[config.mk]
export PLATFORM = ihp-sg13g2
export DESIGN_NAME = sram_ctrl_flat
export DESIGN_NICKNAME = d
export VERILOG_FILES = /design/src/rtl/sram_ctrl_if.sv /design/src/rtl/sram_ctrl.sv /design/src/flat_wrapper.sv
export SDC_FILE = /design/constraint.sdc
export NUM_CORES = 1
export LEC_CHECK = 0
export CORE_MARGIN = 20
export CORE_UTILIZATION = 64
export CTS_CLUSTER_DIAMETER = 200
export DETAILED_ROUTE_END_ITERATION = 6
export DONT_BUFFER_PORTS = 1
export PLACE_DENSITY = 0.95
export RECOVER_POWER = 50
export REMOVE_ABC_BUFFERS = 1
export SETUP_SLACK_MARGIN = 0.1
export SYNTH_ARGS = -nofsm -noshare
export SYNTH_HDL_FRONTEND = slang
export SYNTH_SLANG_ARGS = --single-unit
export TNS_END_PERCENT = 50
[constraint.sdc]
create_clock -name clk -period 1.9 [get_ports clk]
set_clock_uncertainty 0.15 [all_clocks]
set_input_delay 0.38 -clock clk [delete_from_list [all_inputs] [get_ports clk]]
set_output_delay 0.38 -clock clk [all_outputs]
set_load 0.02 [all_outputs]
[src/rtl/sram_ctrl_if.sv]
// Host-side request/response bundle for sram_ctrl.
// The master drives requests and the slave (controller) returns completions.
interface sram_ctrl_if #(
  parameter int unsigned ROWS = 8,
  parameter int unsigned COLS = 8
);
  localparam int unsigned AW = $clog2(ROWS);

  logic            req_valid;
  logic            req_ready;
  logic            req_we;
  logic [AW-1:0]   req_addr;
  logic [COLS-1:0] req_wdata;
  logic            rsp_valid;
  logic            rsp_err;
  logic [COLS-1:0] rsp_rdata;

  modport master (
    output req_valid, req_we, req_addr, req_wdata,
    input  req_ready, rsp_valid, rsp_err, rsp_rdata
  );

  modport slave (
    input  req_valid, req_we, req_addr, req_wdata,
    output req_ready, rsp_valid, rsp_err, rsp_rdata
  );
endinterface

[src/rtl/sram_ctrl.sv]
// SRAM array sequencer: precharge -> wordline access -> sense (reads only) -> response.
// Every output comes straight from a flop so the analog controls never see decode glitches.
module sram_ctrl #(
  parameter int unsigned ROWS         = 8,
  parameter int unsigned COLS         = 8,
  parameter int unsigned PRE_CYCLES   = 2,
  parameter int unsigned WL_CYCLES    = 2,
  parameter int unsigned SENSE_CYCLES = 1
) (
  input  logic            clk,
  input  logic            rst,
  sram_ctrl_if.slave      bus,
  output logic            precharge_en,
  output logic [ROWS-1:0] wl_sel,
  output logic            wr_en,
  output logic [COLS-1:0] wr_data,
  output logic            sae,
  input  logic [COLS-1:0] sa_out
);

  localparam int unsigned AW      = $clog2(ROWS);
  localparam int unsigned MAX_PW  = (PRE_CYCLES > WL_CYCLES) ? PRE_CYCLES : WL_CYCLES;
  localparam int unsigned MAX_CYC = (MAX_PW > SENSE_CYCLES) ? MAX_PW : SENSE_CYCLES;
  localparam int unsigned CW      = $clog2(MAX_CYC) + 1;

  localparam logic [AW:0]   ROWS_LIM   = (AW+1)'(ROWS);
  localparam logic [CW-1:0] PRE_LAST   = CW'(PRE_CYCLES - 1);
  localparam logic [CW-1:0] WL_LAST    = CW'(WL_CYCLES - 1);
  localparam logic [CW-1:0] SENSE_LAST = CW'(SENSE_CYCLES - 1);

  typedef enum logic [2:0] {
    S_IDLE,
    S_PRE,
    S_ACCESS,
    S_SENSE,
    S_RESP
  } state_e;

  state_e          state_q, state_d;
  logic [CW-1:0]   cnt_q, cnt_d;
  logic            we_q, we_d;
  logic [AW-1:0]   addr_q, addr_d;

  logic            req_ready_q, req_ready_d;
  logic            rsp_valid_q, rsp_valid_d;
  logic            rsp_err_q, rsp_err_d;
  logic [COLS-1:0] rsp_rdata_q, rsp_rdata_d;
  logic            precharge_en_q, precharge_en_d;
  logic [ROWS-1:0] wl_sel_q, wl_sel_d;
  logic            wr_en_q, wr_en_d;
  logic [COLS-1:0] wr_data_q, wr_data_d;
  logic            sae_q, sae_d;

  logic            accept_c;
  logic            addr_oor_c;

  // Next state, then all outputs decoded from the next state so they register in step with it.
  always_comb begin
    state_d     = state_q;
    cnt_d       = cnt_q + CW'(1);
    we_d        = we_q;
    addr_d      = addr_q;
    wr_data_d   = wr_data_q;
    rsp_rdata_d = rsp_rdata_q;
    rsp_err_d   = 1'b0;

    accept_c   = bus.req_valid && req_ready_q;
    addr_oor_c = {1'b0, bus.req_addr} >= ROWS_LIM;

    unique case (state_q)
      S_IDLE: begin
        cnt_d = '0;
        if (accept_c) begin
          we_d   = bus.req_we;
          addr_d = bus.req_addr;
          if (bus.req_we) begin
            wr_data_d = bus.req_wdata;
          end
          if (addr_oor_c) begin
            state_d   = S_RESP;
            rsp_err_d = 1'b1;
          end else begin
            state_d = S_PRE;
          end
        end
      end
      S_PRE: begin
        if (cnt_q == PRE_LAST) begin
          state_d = S_ACCESS;
          cnt_d   = '0;
        end
      end
      S_ACCESS: begin
        if (cnt_q == WL_LAST) begin
          state_d = we_q ? S_RESP : S_SENSE;
          cnt_d   = '0;
        end
      end
      S_SENSE: begin
        if (cnt_q == SENSE_LAST) begin
          state_d     = S_RESP;
          cnt_d       = '0;
          rsp_rdata_d = sa_out;
        end
      end
      S_RESP: begin
        state_d = S_IDLE;
        cnt_d   = '0;
      end
      default: begin
        state_d = S_IDLE;
        cnt_d   = '0;
      end
    endcase

    req_ready_d    = (state_d == S_IDLE);
    rsp_valid_d    = (state_d == S_RESP);
    precharge_en_d = (state_d == S_PRE);
    wr_en_d        = (state_d == S_ACCESS) && we_d;
    sae_d          = (state_d == S_SENSE);
    wl_sel_d       = ((state_d == S_ACCESS) || (state_d == S_SENSE)) ? (ROWS'(1) << addr_d) : '0;
  end

  always_ff @(posedge clk or posedge rst) begin
    if (rst) begin
      state_q        <= S_IDLE;
      cnt_q          <= '0;
      we_q           <= 1'b0;
      addr_q         <= '0;
      req_ready_q    <= 1'b0;
      rsp_valid_q    <= 1'b0;
      rsp_err_q      <= 1'b0;
      rsp_rdata_q    <= '0;
      precharge_en_q <= 1'b0;
      wl_sel_q       <= '0;
      wr_en_q        <= 1'b0;
      wr_data_q      <= '0;
      sae_q          <= 1'b0;
    end else begin
      state_q        <= state_d;
      cnt_q          <= cnt_d;
      we_q           <= we_d;
      addr_q         <= addr_d;
      req_ready_q    <= req_ready_d;
      rsp_valid_q    <= rsp_valid_d;
      rsp_err_q      <= rsp_err_d;
      rsp_rdata_q    <= rsp_rdata_d;
      precharge_en_q <= precharge_en_d;
      wl_sel_q       <= wl_sel_d;
      wr_en_q        <= wr_en_d;
      wr_data_q      <= wr_data_d;
      sae_q          <= sae_d;
    end
  end

  assign bus.req_ready = req_ready_q;
  assign bus.rsp_valid = rsp_valid_q;
  assign bus.rsp_err   = rsp_err_q;
  assign bus.rsp_rdata = rsp_rdata_q;
  assign precharge_en  = precharge_en_q;
  assign wl_sel        = wl_sel_q;
  assign wr_en         = wr_en_q;
  assign wr_data       = wr_data_q;
  assign sae           = sae_q;

endmodule

[src/flat_wrapper.sv]
// flat-port wrapper written by rule: the top's interface ports become plain ports
module sram_ctrl_flat 
#(
  parameter int unsigned ROWS         = 8,
  parameter int unsigned COLS         = 8,
  parameter int unsigned PRE_CYCLES   = 2,
  parameter int unsigned WL_CYCLES    = 2,
  parameter int unsigned SENSE_CYCLES = 1
)
  (clk, rst, precharge_en, wl_sel, wr_en, wr_data, sae, sa_out, bus_req_valid, bus_req_we, bus_req_addr, bus_req_wdata, bus_req_ready, bus_rsp_valid, bus_rsp_err, bus_rsp_rdata);
  sram_ctrl_if #(.ROWS(ROWS), .COLS(COLS)) bus_i ();
  input  logic clk;
  input  logic rst;
  output logic precharge_en;
  output logic [ROWS-1:0] wl_sel;
  output logic wr_en;
  output logic [COLS-1:0] wr_data;
  output logic sae;
  input  logic [COLS-1:0] sa_out;
  input wire logic [$bits(bus_i.req_valid)-1:0] bus_req_valid;
  input wire logic [$bits(bus_i.req_we)-1:0] bus_req_we;
  input wire logic [$bits(bus_i.req_addr)-1:0] bus_req_addr;
  input wire logic [$bits(bus_i.req_wdata)-1:0] bus_req_wdata;
  output wire logic [$bits(bus_i.req_ready)-1:0] bus_req_ready;
  output wire logic [$bits(bus_i.rsp_valid)-1:0] bus_rsp_valid;
  output wire logic [$bits(bus_i.rsp_err)-1:0] bus_rsp_err;
  output wire logic [$bits(bus_i.rsp_rdata)-1:0] bus_rsp_rdata;
  assign bus_i.req_valid = bus_req_valid;
  assign bus_i.req_we = bus_req_we;
  assign bus_i.req_addr = bus_req_addr;
  assign bus_i.req_wdata = bus_req_wdata;
  assign bus_req_ready = bus_i.req_ready;
  assign bus_rsp_valid = bus_i.rsp_valid;
  assign bus_rsp_err = bus_i.rsp_err;
  assign bus_rsp_rdata = bus_i.rsp_rdata;
  sram_ctrl #(.ROWS(ROWS), .COLS(COLS), .PRE_CYCLES(PRE_CYCLES), .WL_CYCLES(WL_CYCLES), .SENSE_CYCLES(SENSE_CYCLES)) u_core (.clk(clk), .rst(rst), .bus(bus_i), .precharge_en(precharge_en), .wl_sel(wl_sel), .wr_en(wr_en), .wr_data(wr_data), .sae(sae), .sa_out(sa_out));
endmodule
[ihp-sg13g2_excerpts/config.mk]
# Excerpt of ihp-sg13g2/config.mk
# The design's config.mk overrides what is set with ?=.
export DONT_USE_CELLS += \
sg13g2_lgcp_1 \
sg13g2_sighold \
sg13g2_slgcp_1 \
sg13g2_dfrbp_2
export CORE_MARGIN ?= 17.5
export PLACE_DENSITY ?= 0.65
export MIN_ROUTING_LAYER    ?= Metal2
export MAX_ROUTING_LAYER    ?= Metal5
[ihp-sg13g2_excerpts/tech.lef]
# Excerpt of ihp-sg13g2/lef/sg13g2_tech.lef
LAYER Metal1
  TYPE ROUTING ;
  DIRECTION HORIZONTAL ;
  PITCH 0.42 ;
  WIDTH 0.16 ;
END Metal1
LAYER Metal2
  TYPE ROUTING ;
  DIRECTION VERTICAL ;
  PITCH 0.48 ;
  WIDTH 0.20 ;
END Metal2
LAYER Metal3
  TYPE ROUTING ;
  DIRECTION HORIZONTAL ;
  PITCH 0.42 ;
  WIDTH 0.20 ;
END Metal3
LAYER Metal4
  TYPE ROUTING ;
  DIRECTION VERTICAL ;
  PITCH 0.48 ;
  WIDTH 0.20 ;
END Metal4
LAYER Metal5
  TYPE ROUTING ;
  DIRECTION HORIZONTAL ;
  PITCH 0.42 ;
  WIDTH 0.20 ;
END Metal5
# Excerpt of ihp-sg13g2/lef/sg13g2_stdcell.lef
SITE CoreSite
  CLASS CORE ;
  SIZE 0.48 BY 3.78 ;
END CoreSite
[ihp-sg13g2_excerpts/setRC.tcl]
# Excerpt of ihp-sg13g2/setRC.tcl
# kohm/um and pF/um, for estimates until the routed wires are extracted.
set_layer_rc -layer Metal2 -resistance 2.53519E-03 -capacitance 1.69121E-04
set_layer_rc -layer Metal3 -resistance 1.54329E-03 -capacitance 1.82832E-04
set_layer_rc -layer Metal4 -resistance 6.31424E-04 -capacitance 1.66454E-04
set_layer_rc -layer Metal5 -resistance 6.84051E-04 -capacitance 8.57431E-05
set_wire_rc -signal -resistance 2.07259E-03 -capacitance 1.73072E-04
set_wire_rc -clock -resistance 2.48603E-03 -capacitance 1.44812E-04
[ihp-sg13g2_excerpts/cells.lib]
/* An excerpt, not the whole library; the values are those that the flow read. Cells: for some kinds
   of gate, the type with the most total area after synthesis (run 1). It also covers part of the
   worst setup path after synthesis (run 1). Some of that path's arcs have their delay table, in
   full. Of an arc's conditions, only those that set its delay on the path are kept. The other
   tables are samples, cut to their first index points. Everything else is left out. */
/* ihp-sg13g2/lib/sg13g2_stdcell_typ_1p20V_25C.lib */
library (sg13g2_stdcell_typ_1p20V_25C) {
  delay_model : table_lookup;
  capacitive_load_unit (1,pf);
  leakage_power_unit : "1pW";
  time_unit : "1ns";
  voltage_unit : "1V";
  input_threshold_pct_fall : 50;
  input_threshold_pct_rise : 50;
  nom_temperature : 25;
  nom_voltage : 1.2;
  output_threshold_pct_fall : 50;
  output_threshold_pct_rise : 50;
  slew_lower_threshold_pct_fall : 20;
  slew_lower_threshold_pct_rise : 20;
  slew_upper_threshold_pct_fall : 80;
  slew_upper_threshold_pct_rise : 80;
  operating_conditions (sg13g2_stdcell_typ_1p20V_25C) {
    process : 1;
    temperature : 25;
    voltage : 1.2;
  }
  power_lut_template (POWER_7x7ds1) {
    variable_1 : input_transition_time;
    variable_2 : total_output_net_capacitance;
  }
  lu_table_template (TIMING_DELAY_7x7ds1) {
    variable_1 : input_net_transition;
    variable_2 : total_output_net_capacitance;
  }
  power_lut_template (passive_POWER_7x1ds1) {
    variable_1 : input_transition_time;
  }
  cell (sg13g2_a221oi_1) {
    area : 14.5152;
    pin (Y) {
      direction : "output";
      function : "!((A1*A2)+(B1*B2)+C1)";
      max_capacitance : 0.3;
      timing () {
        related_pin : "A2";
        timing_sense : negative_unate;
        timing_type : combinational;
        when : "(A1 * B1 * !B2 * !C1)";
        cell_rise (TIMING_DELAY_7x7ds1) {
          index_1 ("0.0186, 0.0966, 0.174, 0.3294, 0.6408, 1.263, 2.5074");
          index_2 ("0.001, 0.0234, 0.039, 0.0648, 0.108, 0.18, 0.3");
          values ( \
            "0.118621, 0.318279, 0.455509, 0.682144, 1.06126, 1.69295, 2.74547", \
            "0.148888, 0.349803, 0.48724, 0.714417, 1.09371, 1.72585, 2.77782", \
            "0.16945, 0.373222, 0.510878, 0.738071, 1.11769, 1.74922, 2.80309", \
            "0.200227, 0.415539, 0.554807, 0.782205, 1.16219, 1.79458, 2.84683", \
            "0.241427, 0.486626, 0.633852, 0.867223, 1.24912, 1.88153, 2.93511", \
            "0.2868, 0.592015, 0.759565, 1.01333, 1.41199, 2.05194, 3.10514", \
            "0.339234, 0.742133, 0.949066, 1.24206, 1.68704, 2.36914, 3.44898" \
          );
        }
      }
    }
    pin (A1) {
      direction : "input";
      capacitance : 0.00296655;
    }
    pin (A2) {
      direction : "input";
      capacitance : 0.00300247;
    }
    pin (B1) {
      direction : "input";
      capacitance : 0.00292453;
    }
    pin (B2) {
      direction : "input";
      capacitance : 0.00302059;
    }
    pin (C1) {
      direction : "input";
      capacitance : 0.0028559;
    }
  }
  cell (sg13g2_and4_1) {
    area : 14.5152;
    cell_leakage_power : 151.909;
    pin (X) {
      direction : "output";
      function : "(A*B*C*D)";
      max_capacitance : 0.3;
    }
    pin (A) {
      direction : "input";
      capacitance : 0.00236977;
    }
    pin (B) {
      direction : "input";
      capacitance : 0.00249579;
    }
    pin (C) {
      direction : "input";
      capacitance : 0.00249119;
    }
    pin (D) {
      direction : "input";
      capacitance : 0.00249915;
    }
  }
  cell (sg13g2_buf_4) {
    area : 14.5152;
    pin (X) {
      direction : "output";
      function : "A";
      max_capacitance : 1.2;
      timing () {
        related_pin : "A";
        timing_sense : positive_unate;
        timing_type : combinational;
        cell_fall (TIMING_DELAY_7x7ds1) {
          index_1 ("0.0186, 0.0966, 0.174, 0.3294, 0.6408, 1.263, 2.5074");
          index_2 ("0.001, 0.0936, 0.156, 0.2592, 0.432, 0.72, 1.2");
          values ( \
            "0.0624446, 0.126646, 0.162059, 0.219971, 0.3164, 0.47678, 0.744084", \
            "0.0998451, 0.165055, 0.200625, 0.258456, 0.354944, 0.515315, 0.782426", \
            "0.124525, 0.191821, 0.227359, 0.285247, 0.381483, 0.541902, 0.809068", \
            "0.159644, 0.231784, 0.267445, 0.325087, 0.421314, 0.581694, 0.848629", \
            "0.206049, 0.287523, 0.324136, 0.381138, 0.476863, 0.636349, 0.903047", \
            "0.260422, 0.356317, 0.393672, 0.451581, 0.546171, 0.704788, 0.970741", \
            "0.316414, 0.433542, 0.476436, 0.536923, 0.632485, 0.792146, 1.05667" \
          );
        }
      }
    }
    pin (A) {
      direction : "input";
      capacitance : 0.00370215;
    }
  }
  cell (sg13g2_dfrbpq_1) {
    area : 48.9888;
    cell_leakage_power : 510.516;
    pin (Q) {
      direction : "output";
      function : "IQ";
      max_capacitance : 0.3;
    }
    pin (CLK) {
      direction : "input";
      capacitance : 0.00276968;
      internal_power () {
        rise_power (passive_POWER_7x1ds1) {
          index_1 ("0.0186, 0.0966, 0.174");
          values ( \
            "0.0110468, 0.0106605, 0.0106869" \
          );
        }
      }
    }
    pin (D) {
      direction : "input";
      capacitance : 0.00141962;
    }
    pin (RESET_B) {
      direction : "input";
      capacitance : 0.00508666;
    }
    ff (IQ,IQN) {
      clear : "RESET_B'";
      clocked_on : "CLK";
      next_state : "D";
    }
  }
  cell (sg13g2_inv_1) {
    area : 5.4432;
    cell_leakage_power : 63.0032;
    pin (Y) {
      direction : "output";
      function : "!(A)";
      max_capacitance : 0.3;
    }
    pin (A) {
      direction : "input";
      capacitance : 0.00286745;
    }
  }
  cell (sg13g2_mux2_1) {
    area : 18.144;
    cell_leakage_power : 246.339;
    pin (X) {
      direction : "output";
      function : "(!S*A0)+(S*A1)";
      max_capacitance : 0.3;
      internal_power () {
        related_pin : "S";
        rise_power (POWER_7x7ds1) {
          index_1 ("0.0186, 0.0966");
          index_2 ("0.001, 0.0234, 0.039");
          values ( \
            "0.00907677, 0.00945737, 0.00948487", \
            "0.00898543, 0.00934673, 0.00940513" \
          );
        }
      }
    }
    pin (A0) {
      direction : "input";
      capacitance : 0.00278055;
    }
    pin (A1) {
      direction : "input";
      capacitance : 0.00288461;
    }
    pin (S) {
      direction : "input";
      capacitance : 0.00505031;
    }
  }
  cell (sg13g2_nand3b_1) {
    area : 12.7008;
    pin (Y) {
      direction : "output";
      function : "!(!A_N*B*C)";
      max_capacitance : 0.3;
      timing () {
        related_pin : "B";
        timing_sense : negative_unate;
        timing_type : combinational;
        cell_fall (TIMING_DELAY_7x7ds1) {
          index_1 ("0.0186, 0.0966, 0.174, 0.3294, 0.6408, 1.263, 2.5074");
          index_2 ("0.001, 0.0234, 0.039, 0.0648, 0.108, 0.18, 0.3");
          values ( \
            "0.0562315, 0.19242, 0.285745, 0.439816, 0.697499, 1.12695, 1.84265", \
            "0.0810279, 0.225939, 0.319727, 0.47418, 0.73225, 1.16213, 1.87851", \
            "0.0980159, 0.25704, 0.352557, 0.507577, 0.765987, 1.19567, 1.91296", \
            "0.121287, 0.31072, 0.413477, 0.572987, 0.832639, 1.26295, 1.97972", \
            "0.153734, 0.397579, 0.516569, 0.692803, 0.964421, 1.39853, 2.11516", \
            "0.200712, 0.527741, 0.677613, 0.888549, 1.195, 1.65775, 2.38904", \
            "0.271947, 0.712413, 0.913553, 1.18291, 1.56147, 2.09513, 2.89043" \
          );
        }
      }
    }
    pin (A_N) {
      direction : "input";
      capacitance : 0.00222256;
    }
    pin (B) {
      direction : "input";
      capacitance : 0.00297309;
    }
    pin (C) {
      direction : "input";
      capacitance : 0.00298984;
    }
  }
  cell (sg13g2_nor3_1) {
    area : 9.072;
    cell_leakage_power : 95.0841;
    pin (Y) {
      direction : "output";
      function : "!(A+B+C)";
      max_capacitance : 0.3;
    }
    pin (A) {
      direction : "input";
      capacitance : 0.00301098;
    }
    pin (B) {
      direction : "input";
      capacitance : 0.00302226;
    }
    pin (C) {
      direction : "input";
      capacitance : 0.00289876;
    }
  }
}
* After elaboration in Yosys (flattened, before gate mapping) *
Cells that the tools add are included.

cells by class
  add/sub/neg operators = 1
  equal/unequal tests = 8
  shifts and indexed selects = 1
  mux-type cells = 14
  reduce and logical (&&, ||, !) cells = 9

operators by type and width
  operator               number
  $mux W3                7
  $eq A3 B2 Y1 const B   4
  $pmux W3 S4            1
  $mux W8                1
  $shl A1 B3 Y8 const A  1
  $eq A3 B1 Y1 const B   2
  $logic_not A3 Y1       2
  $mux W2                2
  $pmux W2 S2            1
  $eq A3 B3 Y1 const B   1
  $reduce_and A3 Y1      1
  $add A2 B1 Y2 const B  1
  $eq A2 B1 Y1 const B   1
  $logic_and A1 B1 Y1    2
  $logic_not A2 Y1       1
  $mux W1                2
  $reduce_and A2 Y1      1
  $reduce_or A2 Y1       1
  $logic_or A1 B1 Y1     1

storage, ports and cells
  flip-flop bits (word level) = 38
  input port bits = 23
  output and inout bits = 30
  logic and storage cells = 45

* Longest topological paths before layout *
Gate-level depths: netlist (run 1).

  word-level depth = 6
  mapped depth = 6
  depth with buffers taken out = 5

* Least setup slack after synthesis (run 1) *
No wires, ideal clock.

  kind = input to register
  start = in bus_req_valid
  end = reg u_core.wl_sel_q[1] (netlist: u_core.wl_sel[1])
  library setup time = 0.120 ns
  arrival time = 1.045 ns
  data required time = 1.630 ns
  slack = 0.584 ns
  stages on the path = 5
  path buffers = 1
  path through = nand3b_1 buf_4 or2_1 a221oi_1 and4_1

between the ends
  longest elaborated chain between the ends = 6
  elaborated cells between the ends (all ways) = 10
  classes of those cells = eq/ne (2); shift (1); mux (5); reduce/logical (2)

RTL lines
  item                    RTL line            text
  start, declared         flat_wrapper.sv:20  input wire logic [$bits(bus_i.req_valid)-1:0] bus_req_valid;
  $logic_and A1 B1 Y1 *   sram_ctrl.sv:67     accept_c = bus.req_valid && req_ready_q;
  $mux W3                 sram_ctrl.sv:73     if (accept_c) begin
  $pmux W3 S4             sram_ctrl.sv:70     unique case (state_q)
  $eq A3 B2 Y1            sram_ctrl.sv:121    wl_sel_d = ((state_d == S_ACCESS) || (state_d == S_SENSE)) ? (ROWS'(1) << addr_d) : '0;
  $logic_or A1 B1 Y1      sram_ctrl.sv:121
  $mux W8 *               sram_ctrl.sv:121
  net u_core.wl_sel_d[1]  sram_ctrl.sv:49     logic [ROWS-1:0] wl_sel_q, wl_sel_d;
  end signal, assigned    sram_ctrl.sv:149    wl_sel_q <= wl_sel_d;
  end, declared           sram_ctrl.sv:49

Mark *: on every way through the listed nets, which the timed path passes. The rest lies on a longest branch.
A chain may end at the register's enable or synchronous reset.

* Final worst setup path (run 1) *
  start = reg u_core.req_ready_q (netlist: u_core.bus.req_ready)
  end = reg u_core.wl_sel_q[1] (netlist: u_core.wl_sel[1])

between the ends
  longest elaborated chain between the ends = 6
  elaborated cells between the ends (all ways) = 10
  classes of those cells = eq/ne (2); shift (1); mux (5); reduce/logical (2)

RTL lines
  item                    RTL line          text
  start, declared         sram_ctrl.sv:44   logic req_ready_q, req_ready_d;
  start signal, assigned  sram_ctrl.sv:144  req_ready_q <= req_ready_d;
  $logic_and A1 B1 Y1 *   sram_ctrl.sv:67
  $mux W3                 sram_ctrl.sv:73
  $pmux W3 S4             sram_ctrl.sv:70
  $eq A3 B2 Y1            sram_ctrl.sv:121
  $logic_or A1 B1 Y1      sram_ctrl.sv:121
  $mux W8 *               sram_ctrl.sv:121
  net u_core.wl_sel_d[1]  sram_ctrl.sv:49

Marked as above.

* The excerpt's cells in the synthesized netlist (run 1) *
instances and area
  library cell      number  area (µm²)
  dfrbpq_1          37      1812.6
  mux2_1            18      326.6
  and4_1            4       58.1
  inv_1             10      54.4
  nor3_1            6       54.4
  a221oi_1          2       29.0
  buf_4             2       29.0
  nand3b_1          2       25.4
  other types (20)  37      371.9
  all cells         118     2761.5

* Cell delays on the worst setup path before layout (run 1) *
No wires, ideal clock.

launch
  kind = input to register
  arrival at the input port = 0.3800 ns

arcs
  library cell  arc      transitions   input transition (ns)  fanout  load capacitance (pF)  arc delay (ns)
  nand3b_1      B -> Y   rise -> fall  0.0000                 1       0.0036                 0.0656
  buf_4         A -> X   fall -> fall  0.0620                 6       0.0214                 0.0975
  or2_1         B -> X   fall -> fall  0.0325                 4       0.0117                 0.1227
  a221oi_1      A2 -> Y  fall -> rise  0.0531                 3       0.0077                 0.1917
  and4_1        D -> X   rise -> rise  0.1671                 1       0.0014                 0.1879

at the end point
  arrival time = 1.0454 ns
  data required time = 1.6298 ns
  slack = 0.5844 ns

==> results.py, run 1 <==
metrics = {
    "timing": {
        "setup_violations": 0,
        "tns_ns": 0,
        "finalCritPeriodShare_pct": 78.2,
        "hold_viol_final": 0,
        "clock.fmax_mhz": 673,
        "rsz0062_at_grt": "no",
        "tightest_slew_ns": 0.261,
        "timing.max_slew.rel_slack_pct": 89.6,
        "fin_crit_ns": 1.49,
        "fanout_violations": 0,
        "drv_slew": 0,
    },
    "yosys": {
        "syn_avg_cell_area_sq_um": 23.4,
        "synth-seq-area-share_pct": 65.6,
        "syn_area_sq_um": 2760,
        "synth_warnings": 1,
        "synth.distinct_cells": 28,
        "yosys_most_used_dff": "dfrbpq_1",
        "ys_ff_latch": 37,
        "synthCells": 118,
    },
    "run_status": {
        "status": "completed",
    },
    "final_layout": {
        "antenna_cells": 0,
        "finalNetCount": 154,
        "drive_gt1_share_pct": 9.85,
        "stdcell_count": 132,
        "syn_to_final_growth_pct": 3.48,
    },
    "power_and_ir_drop": {
        "vdd_drop_max_mv": 5.75,
        "intPower_w": 0.00177,
        "power_frac_clock_pct": 10.6,
        "powerDensity_nw_per_um2": 842,
        "leakagePower_nw": 86.1,
        "sw_frac_of_total_pct": 26.3,
        "p_switching_w": 0.000633,
        "p_seq_share_pct": 71.6,
        "comb_power_share_pct": 17.7,
    },
    "floorplanning": {
        "rows": 16,
        "tap_cells": 0,
        "initial_core_util_pct": 69.9,
        "ioPinCount": 53,
        "core-area_sq_um": 3950,
        "die_h_microns": 106,
        "dieArea_sq_um": 11200,
        "fp.dieW_microns": 106,
    },
    "critical_path": {
        "path_max_fanout": 6,
        "crit_arrival_ns": 1.45,
        "setup.worst_path.end_class": "flop",
        "crit_type": "reg -> reg",
        "critPathLaunchType": "flop",
        "required_ns": 1.86,
    },
    "place": {
        "dp.final_hpwl_microns": 3800,
        "dp.cells": 120,
        "gp_congestion": 0.531,
        "numPortBuffers": 0,
    },
    "global_route": {
        "grt_usage_pct": 6.14,
        "grt_pass1_vias": 926,
        "grt.overflow.total": 0,
        "antenna_found_initial": 0,
        "grt_max_degree": 9,
        "grt_pass1_wl_microns": 6980,
    },
    "cts": {
        "clk_latency_ns": 0.23,
        "holdBufCountCts": 0,
        "clock-sinks": 37,
        "cts.clk_slew.worst_paths_ns": 0.06,
        "clock_path_buffers": 2,
        "cts_resized": 0,
        "numCtsBuffers": 9,
        "cts_setup_buffers": 0,
        "cts_tree": "done",
        "cts-root-buf": "buf_2",
        "cts_max_level": 3,
    },
    "detailed_routing": {
        "routed_via_density": 6.98,
        "initialDrtViolationCount": 58,
        "drc": 0,
        "wl_microns": 4700,
        "postRouteAntennaNets": 0,
        "wl_per_cell_microns": 35.6,
        "via_count": 922,
        "dr.pass1.iters": 4,
    },
    "run": {
        "maxCapViolations": 0,
    },
    "min_path": {
        "hp-class": "in -> reg",
    },
}
[registers in the layout (all words and copies together) (netlist names)]
register,flops
u_core.wl_sel,8
u_core.bus.rsp_valid,1
u_core.wr_data,8
u_core.wr_en,1
u_core.precharge_en,1
u_core.addr_q,3
u_core.cnt_q,2
u_core.state_q,2
u_core.we_q,1
u_core.sae,1
u_core.bus.req_ready,1
u_core.bus.rsp_rdata,8
[final timing paths]
kind                                 startpoint                       to  slack, ns  cells past startpoint
max                        u_core.bus.req_ready         u_core.wl_sel[1]       0.41                      4
min                                   sa_out[7]  u_core.bus.rsp_rdata[7]       0.12                      1
max reg2reg                u_core.bus.req_ready         u_core.wl_sel[1]       0.41                      4
min reg2reg                     u_core.cnt_q[1]     u_core.bus.rsp_valid       0.18                      1
max in group asynchronous                   rst         u_core.wl_sel[4]       0.90                      3
min in group asynchronous                   rst          u_core.cnt_q[0]       0.26                      1
[synthesized netlist by cell type (all sizes together), types with 3 or more instances]
cell type	n	area, sq um
and2	3	27.2
or2	4	36.3
and4	4	58.1
nor2	4	32.7
dfrbpq	37	1810
mux2	19	347
nor3	7	70.8
nand2	4	29.0
inv	10	54.4
buf	4	45.4
nor4	4	43.5
[power by group through the flow]
stage	sequential (W)	combinational, W	clock, W
2_1_floorplan	0.00168	0.000342	0
6_report	0.00172	0.000426	0.000256
3_3_place_gp	0.00174	0.000387	0
5_1_grt	0.00175	0.000469	0.000292
4_1_cts	0.00173	0.000424	0.000259
3_5_place_dp	0.00175	0.000422	0
[metrics by stage]
| step | area, sq um | hold slack (ns) | util, % | power (W) | setup slack (ns) |
|---|---|---|---|---|---|
| final | 2860 | 0.119 | 72.4 | 0.00241 | 0.414 |
| after global routing | 2860 | 0.0828 | 72.4 | 0.00251 | 0.307 |
| after CTS | 2860 | 0.110 | 72.4 | 0.00242 | 0.410 |
| after detailed placement | 2760 | 0.163 | 69.9 | 0.00217 | 0.343 |
| after global placement | 2760 | 0.161 | 69.9 | 0.00213 | 0.459 |
| after floorplan | 2720 | 0.134 | - | 0.00203 | 0.518 |
[kinds of logic after synthesis]
group                  after synthesis  synth area share [%]
AOI/OAI and AO/OA                    8                  3.35
buffers and inverters               14                  3.61
DFF                                 37                  65.6
muxes                               19                  12.5
other                                1                 0.263
and+or+nand+nor                     39                  14.6
[area by class of cell]
| cell class | count | area [sq um] |
|---|---|---|
| Sequential cell | 37 | 1810 |
| Fill cell | 156 | 1090 |
| Multi-Input combinational cell | 66 | 842 |
| Clock buffer | 9 | 81.6 |
| Inverter | 10 | 54.4 |
| Timing Repair Buffer | 6 | 43.5 |
| Clock inverter | 3 | 16.3 |
| Tie cell | 1 | 7.26 |
[placed cells by master (no fill, tap or decap), types with 4 or more instances in the layout]
cell type | Yosys | routed
and4_1 | 4 | 4
buf_1 | 1 | 6
buf_2 | 1 | 9
dfrbpq_1 | 37 | 37
inv_1 | 10 | 13
mux2_1 | 18 | 18
nand2_1 | 4 | 4
nor3_1 | 6 | 6
nor4_1 | 4 | 4
or2_1 | 4 | 4
[per-layer routing]
layer | vias to the layer above | routed length (microns) | share of wire, % | GRT usage [%]
Metal1 | 465 | - | - | -
Metal2 | 442 | 2640 | 56 | 16.2
Metal3 | 15 | 1980 | 42 | 9.26
Metal4 | 0 | 74 | 1.6 | 0
Metal5 | - | 0 | 0 | 0
[worst max-delay path, stage by stage, from the launching register on]
cell      delay (ns)
dfrbpq_1        0.26
nand3b_1        0.27
or2_1           0.21
a221oi_1        0.26
and4_1          0.21
No activity file was read; power rests on OpenSTA's default activity.
==> run 2, diff against run 1 <==
--- a/config.mk
+++ b/config.mk
@@ -6,11 +6,11 @@
 export NUM_CORES = 1
 export LEC_CHECK = 0
 export CORE_MARGIN = 20
-export CORE_UTILIZATION = 64
+export CORE_UTILIZATION = 59
 export CTS_CLUSTER_DIAMETER = 200
 export DETAILED_ROUTE_END_ITERATION = 6
 export DONT_BUFFER_PORTS = 1
-export PLACE_DENSITY = 0.95
+export PLACE_DENSITY = 0.91
 export RECOVER_POWER = 50
 export REMOVE_ABC_BUFFERS = 1
 export SETUP_SLACK_MARGIN = 0.1
==> constraint.sdc (replaced) <==
create_clock -name clk -period 1.45 [get_ports clk]
set_clock_uncertainty 0.15 [all_clocks]
set_input_delay 0.29 -clock clk [delete_from_list [all_inputs] [get_ports clk]]
set_output_delay 0.29 -clock clk [all_outputs]
set_load 0.02 [all_outputs]
==> run 2 against run 1 <==
Non-clock buffer count rose by 9. Die area up 5.2%. Core utilization decreased by 5.5 points. Via count rose by 7.0%. Combinational power rose by 45%. Largest power group unchanged. Critical path depth rose by 1. Global-route usage decreased by 0.19 points. Critical endpoint is now u_core.wl_sel[2]. Register-to-register slack got worse by 0.31 ns. Setup slack worse by 0.31 ns. Cell count grew 6.8%. Fmax is 11% higher. Flip-flop and latch count unchanged.
==> results.py, run 2 (synthesis gave the netlist of run 1 again) <==
metrics = {
    "floorplanning": {
        "initial_core_util_pct": 63.0,
        "fp.dieW_microns": 108,
        "core-area_sq_um": 4380,
        "tap_cells": 0,
        "rows": 17,
        "dieArea_sq_um": 11800,
        "die_h_microns": 108,
        "ioPinCount": 53,
    },
    "final_layout": {
        "fin_util_pct": 66.9,
        "syn_to_final_growth_pct": 6.11,
        "fin_area_sq_um": 2930,
        "stdcell_count": 141,
        "antenna_cells": 0,
        "drive_gt1_share_pct": 12.1,
        "finalNetCount": 163,
        "final_cell_mix": "36 x dfrbpq_1, 17 x mux2_1, 13 x inv_1, 13 x buf_1, 11 x buf_2",
        "mostFrequentLayoutCell": "dfrbpq_1",
    },
    "detailed_routing": {
        "dr.pass1.iters": 4,
        "postRouteAntennaNets": 0,
        "via_count": 987,
        "drc": 0,
        "routed-wl-metal3_microns": 2100,
        "initialDrtViolationCount": 96,
        "route.metal4.wl_microns": 139,
        "wl_microns": 4960,
        "routed_via_density": 7.00,
        "wl_per_cell_microns": 35.2,
        "wl_metal2_microns": 2730,
    },
    "timing": {
        "rsz0062_at_grt": "yes",
        "finalCritPeriodShare_pct": 92.7,
        "clock.fmax_mhz": 744,
        "hold_viol_final": 0,
        "drv_slew": 0,
        "setup_violations": 0,
        "timing.max_slew.rel_slack_pct": 90.3,
        "fanout_violations": 0,
        "fin_crit_ns": 1.34,
        "tightest_slew_ns": 0.243,
    },
    "critical_path": {
        "timing.rr.start": "u_core.bus.rsp_valid",
        "path_max_fanout": 5,
        "crit_type": "reg -> reg",
        "reg2reg_depth": 5,
        "slowest_stage": "a221oi_1",
        "rrSetupSlack_ns": 0.11,
        "required_ns": 1.41,
        "crit_end": "u_core.wl_sel[2]",
        "critPathLaunchType": "flop",
        "path_cells": "buf_1 -> nand2b_1 -> a21o_1 -> a221oi_1 -> and4_1",
        "reg2reg_to": "u_core.wl_sel[2]",
        "setup.worst_path.end_class": "flop",
        "crit_arrival_ns": 1.30,
        "slowest_delay_ns": 0.23,
        "cp-startpoint": "u_core.bus.rsp_valid",
    },
    "place": {
        "dp.cells": 124,
        "place_area_sq_um": 2790,
        "numPortBuffers": 0,
        "dp.final_hpwl_microns": 3970,
        "gp_congestion": 0.590,
    },
    "cts": {
        "cts-root-buf": "buf_2",
        "clock_path_buffers": 2,
        "cts_max_level": 3,
        "clock-sinks": 37,
        "cts_tree": "done",
        "numCtsBuffers": 9,
        "cts.clk_slew.worst_paths_ns": 0.06,
        "clk_latency_ns": 0.23,
    },
    "global_route": {
        "grt_pass1_wl_microns": 7480,
        "grt_pass1_vias": 988,
        "grt_usage_pct": 5.95,
        "grt_max_degree": 9,
        "antenna_found_initial": 0,
        "grt.overflow.total": 0,
    },
    "power_and_ir_drop": {
        "powerDensity_nw_per_um2": 1090,
        "vdd_drop_max_mv": 4.96,
        "leakagePower_nw": 108,
    },
    "min_path": {
        "hp-class": "in -> reg",
    },
    "run": {
        "maxCapViolations": 0,
    },
    "run_status": {
        "status": "completed",
    },
}
## run 2: repair_timing
action / in CTS / in global routing
setup endpoints to repair: 0 / 21
setup buffers: 0 / 5
hold buffers: 0 / 0
resized for setup: 0 / 5
## run 2: where the power goes
| group | internal, W | switching (W) |
|---|---|---|
| Sequential | 0.00191 | 0.000332 |
| Clock | 0.000128 | 0.000206 |
| Combinational | 0.000313 | 0.000306 |
| Total | 0.00235 | 0.000843 |
## run 2: layer usage
metal   vias up  global-route usage [%]  share of wire (%)
Metal1      480                       -                  -
Metal2      476                    15.7                 55
Metal3       31                    9.00                 42
Metal4        0                       0                2.8
Metal5        -                       0                  0
## run 2: final cells by class
| cell class | instances | area, sq um |
|---|---|---|
| timing repair buffer | 15 | 112 |
| multi-input combinational | 66 | 844 |
| inverter | 10 | 54.4 |
| tie | 1 | 7.26 |
| sequential | 37 | 1810 |
| clock inverter | 3 | 16.3 |
| fill | 193 | 1450 |
| clock buffer | 9 | 81.6 |
## run 2: worst min path at each step
stage                                     from                       to  slack, ns  cells past startpoint
after floorplan                u_core.cnt_q[1]     u_core.bus.rsp_valid       0.13                      1
after detailed placement  u_core.bus.rsp_valid     u_core.bus.rsp_valid       0.14                      1
after global routing          bus_req_wdata[4]        u_core.wr_data[4]       0.01                      1
after global placement    u_core.bus.rsp_valid     u_core.bus.rsp_valid       0.14                      1
final                                sa_out[1]  u_core.bus.rsp_rdata[1]       0.04                      1
after CTS                            sa_out[1]  u_core.bus.rsp_rdata[1]       0.04                      1
## run 2: worst max-delay path: cells and delay by family, from the launching register on
kind | cells | cell delay [ns]
compound gates | 2 | 0.38
simple gates | 2 | 0.32
flops | 1 | 0.20
buf+inv | 1 | 0.16
## run 2: stage by stage
step                TNS [ns]  total power [W]  setup slack [ns]  hold slack [ns]
floorplan                  0          0.00265             0.158            0.134
global placement           0          0.00281             0.153            0.142
detailed placement         0          0.00286            0.0995            0.141
CTS                        0          0.00318             0.111           0.0360
global route         -0.0311          0.00335           -0.0159           0.0128
finish                     0          0.00320             0.106           0.0374
==> run 3, diff against run 2 <==
--- a/config.mk
+++ b/config.mk
@@ -10,7 +10,7 @@
 export CTS_CLUSTER_DIAMETER = 200
 export DETAILED_ROUTE_END_ITERATION = 6
 export DONT_BUFFER_PORTS = 1
-export PLACE_DENSITY = 0.91
+export PLACE_DENSITY = 0.9
 export RECOVER_POWER = 50
 export REMOVE_ABC_BUFFERS = 1
 export SETUP_SLACK_MARGIN = 0.1
==> run 3 against run 2 <==
Die area unchanged. Power decreased by 0.40%. Cell count decreased by 0.71%. Non-clock buffer count decreased by 1. Setup slack improved by 0.035 ns. Combinational power decreased by 2%. Hold slack improved by 0.0062 ns. Sequential power about the same. Flip-flop and latch count unchanged. Global-route usage decreased by 0.29 points. Core utilization increased by 0.083 points. Fmax increased by 2.6%. Critical path type unchanged. Largest cell class unchanged. Highest routed layer unchanged.
==> results.py, run 3 (synthesis gave the netlist of run 1 again) <==
metrics = {
    "floorplanning": {
        "initial_core_util_pct": 63.0,
        "rows": 17,
        "die_h_microns": 108,
        "fp.dieW_microns": 108,
        "ioPinCount": 53,
        "core-area_sq_um": 4380,
        "tap_cells": 0,
        "dieArea_sq_um": 11800,
    },
    "critical_path": {
        "crit_arrival_ns": 1.26,
        "cp-startpoint": "u_core.state_q[0]",
        "crit_end": "u_core.wl_sel[2]",
        "required_ns": 1.40,
        "slowest_delay_ns": 0.24,
        "reg2reg_depth": 4,
        "path_max_fanout": 6,
        "path_cells": "nand3b_1 -> or2_1 -> a221oi_1 -> and4_1",
        "timing.rr.start": "u_core.state_q[0]",
        "crit_type": "reg -> reg",
        "slowest_stage": "a221oi_1",
        "setup.worst_path.end_class": "flop",
        "rrSetupSlack_ns": 0.14,
        "reg2reg_to": "u_core.wl_sel[2]",
        "critPathLaunchType": "flop",
    },
    "final_layout": {
        "final_cell_mix": "35 x dfrbpq_1, 18 x mux2_1, 13 x inv_1, 12 x buf_1, 11 x buf_2",
        "syn_to_final_growth_pct": 6.24,
        "antenna_cells": 0,
        "mostFrequentLayoutCell": "dfrbpq_1",
        "nFillCells": 187,
        "finalNetCount": 162,
        "drive_gt1_share_pct": 12.9,
        "stdcell_count": 140,
        "fin_util_pct": 67.0,
    },
    "timing": {
        "fanout_violations": 0,
        "clock.fmax_mhz": 764,
        "timing.max_slew.rel_slack_pct": 91.2,
        "setup_violations": 0,
        "hold_viol_final": 0,
        "fin_crit_ns": 1.31,
        "drv_slew": 0,
        "finalCritPeriodShare_pct": 90.3,
        "tns_ns": 0,
        "rsz0062_at_grt": "no",
        "timing.final.ws_setup_ns": 0.141,
        "tightest_slew_ns": 0.221,
    },
    "cts": {
        "cts.clk_slew.worst_paths_ns": 0.06,
        "cts-root-buf": "buf_2",
        "clk_latency_ns": 0.22,
        "clock_path_buffers": 2,
        "clock-sinks": 37,
        "cts_tree": "done",
        "numCtsBuffers": 9,
        "cts_max_level": 3,
    },
    "power_and_ir_drop": {
        "vdd_drop_max_mv": 7.51,
        "powerDensity_nw_per_um2": 1090,
        "leakagePower_nw": 108,
    },
    "detailed_routing": {
        "wl_metal2_microns": 2610,
        "drc": 0,
        "via_count": 950,
        "route.metal4.wl_microns": 39,
        "wl_microns": 4770,
        "initialDrtViolationCount": 110,
        "dr.pass1.iters": 4,
        "routed-wl-metal3_microns": 2130,
        "postRouteAntennaNets": 0,
        "routed_via_density": 6.79,
        "wl_per_cell_microns": 34.1,
    },
    "run_status": {
        "status": "completed",
    },
    "global_route": {
        "grt.overflow.total": 0,
        "grt_max_degree": 9,
        "antenna_found_initial": 0,
        "grt_usage_pct": 5.66,
        "grt_pass1_wl_microns": 7140,
        "grt_pass1_vias": 969,
    },
    "run": {
        "maxCapViolations": 0,
    },
    "place": {
        "dp.cells": 124,
        "numPortBuffers": 0,
        "dp.final_hpwl_microns": 3870,
        "gp_congestion": 0.599,
        "place_ws_ns": 0.120,
    },
    "min_path": {
        "hp-class": "in -> reg",
        "hp-start": "sa_out[4]",
    },
}
run 3: final cells by class:
cell class / instances / area (sq um) / area share [%]
clock inverter: 3 / 16.3 / 0.557
timing repair buffer: 14 / 105 / 3.59
clock buffer: 9 / 81.6 / 2.78
sequential: 37 / 1820 / 61.9
tie: 1 / 7.26 / 0.247
multi-input combinational: 66 / 853 / 29.1
inverter: 10 / 54.4 / 1.86
run 3: what timing repair did:
| item | CTS | global route |
|---|---|---|
| gates resized for setup | 0 | 4 |
| endpoints found under the setup margin | 0 | 16 |
| hold buffers | 0 | 0 |
| setup buffers | 0 | 4 |
run 3: through the flow:
step / power (W) / cell area (sq um) / hold slack, ns
after floorplan: 0.00265 / 2720 / 0.134
after global placement: 0.00281 / 2790 / 0.162
after detailed placement: 0.00285 / 2790 / 0.172
after CTS: 0.00318 / 2890 / 0.0406
after global routing: 0.00333 / 2930 / 0.0201
final: 0.00319 / 2930 / 0.0436
run 3: worst max-delay path, delay by kind of cell, from the launching register on:
kind / cells / cell delay, ns
simple gates: 3 / 0.59
compound gates: 1 / 0.24
flops: 1 / 0.22
run 3: how the worst min path moves through the flow:
stage,to,slack [ns],depth (start not counted)
after floorplan,u_core.bus.rsp_valid,0.13,1
after global placement,u_core.bus.rsp_valid,0.16,1
after detailed placement,u_core.bus.rsp_valid,0.17,1
after CTS,u_core.bus.rsp_rdata[4],0.04,1
after global routing,u_core.bus.rsp_rdata[7],0.02,1
final,u_core.bus.rsp_rdata[4],0.04,1
run 3: layer usage:
layer   track usage [%]  vias up  part of all wire, %
Metal5                0        -                    0
Metal4                0        0                 0.82
Metal3             8.67       10                   45
Metal2             14.8      459                   55
Metal1                -      481                    -
run 3: report_power, final:
group	switching, W	total, W	internal [W]
registers	0.000330	0.00225	0.00192
logic	0.000301	0.000608	0.000307
clock network	0.000203	0.000332	0.000128
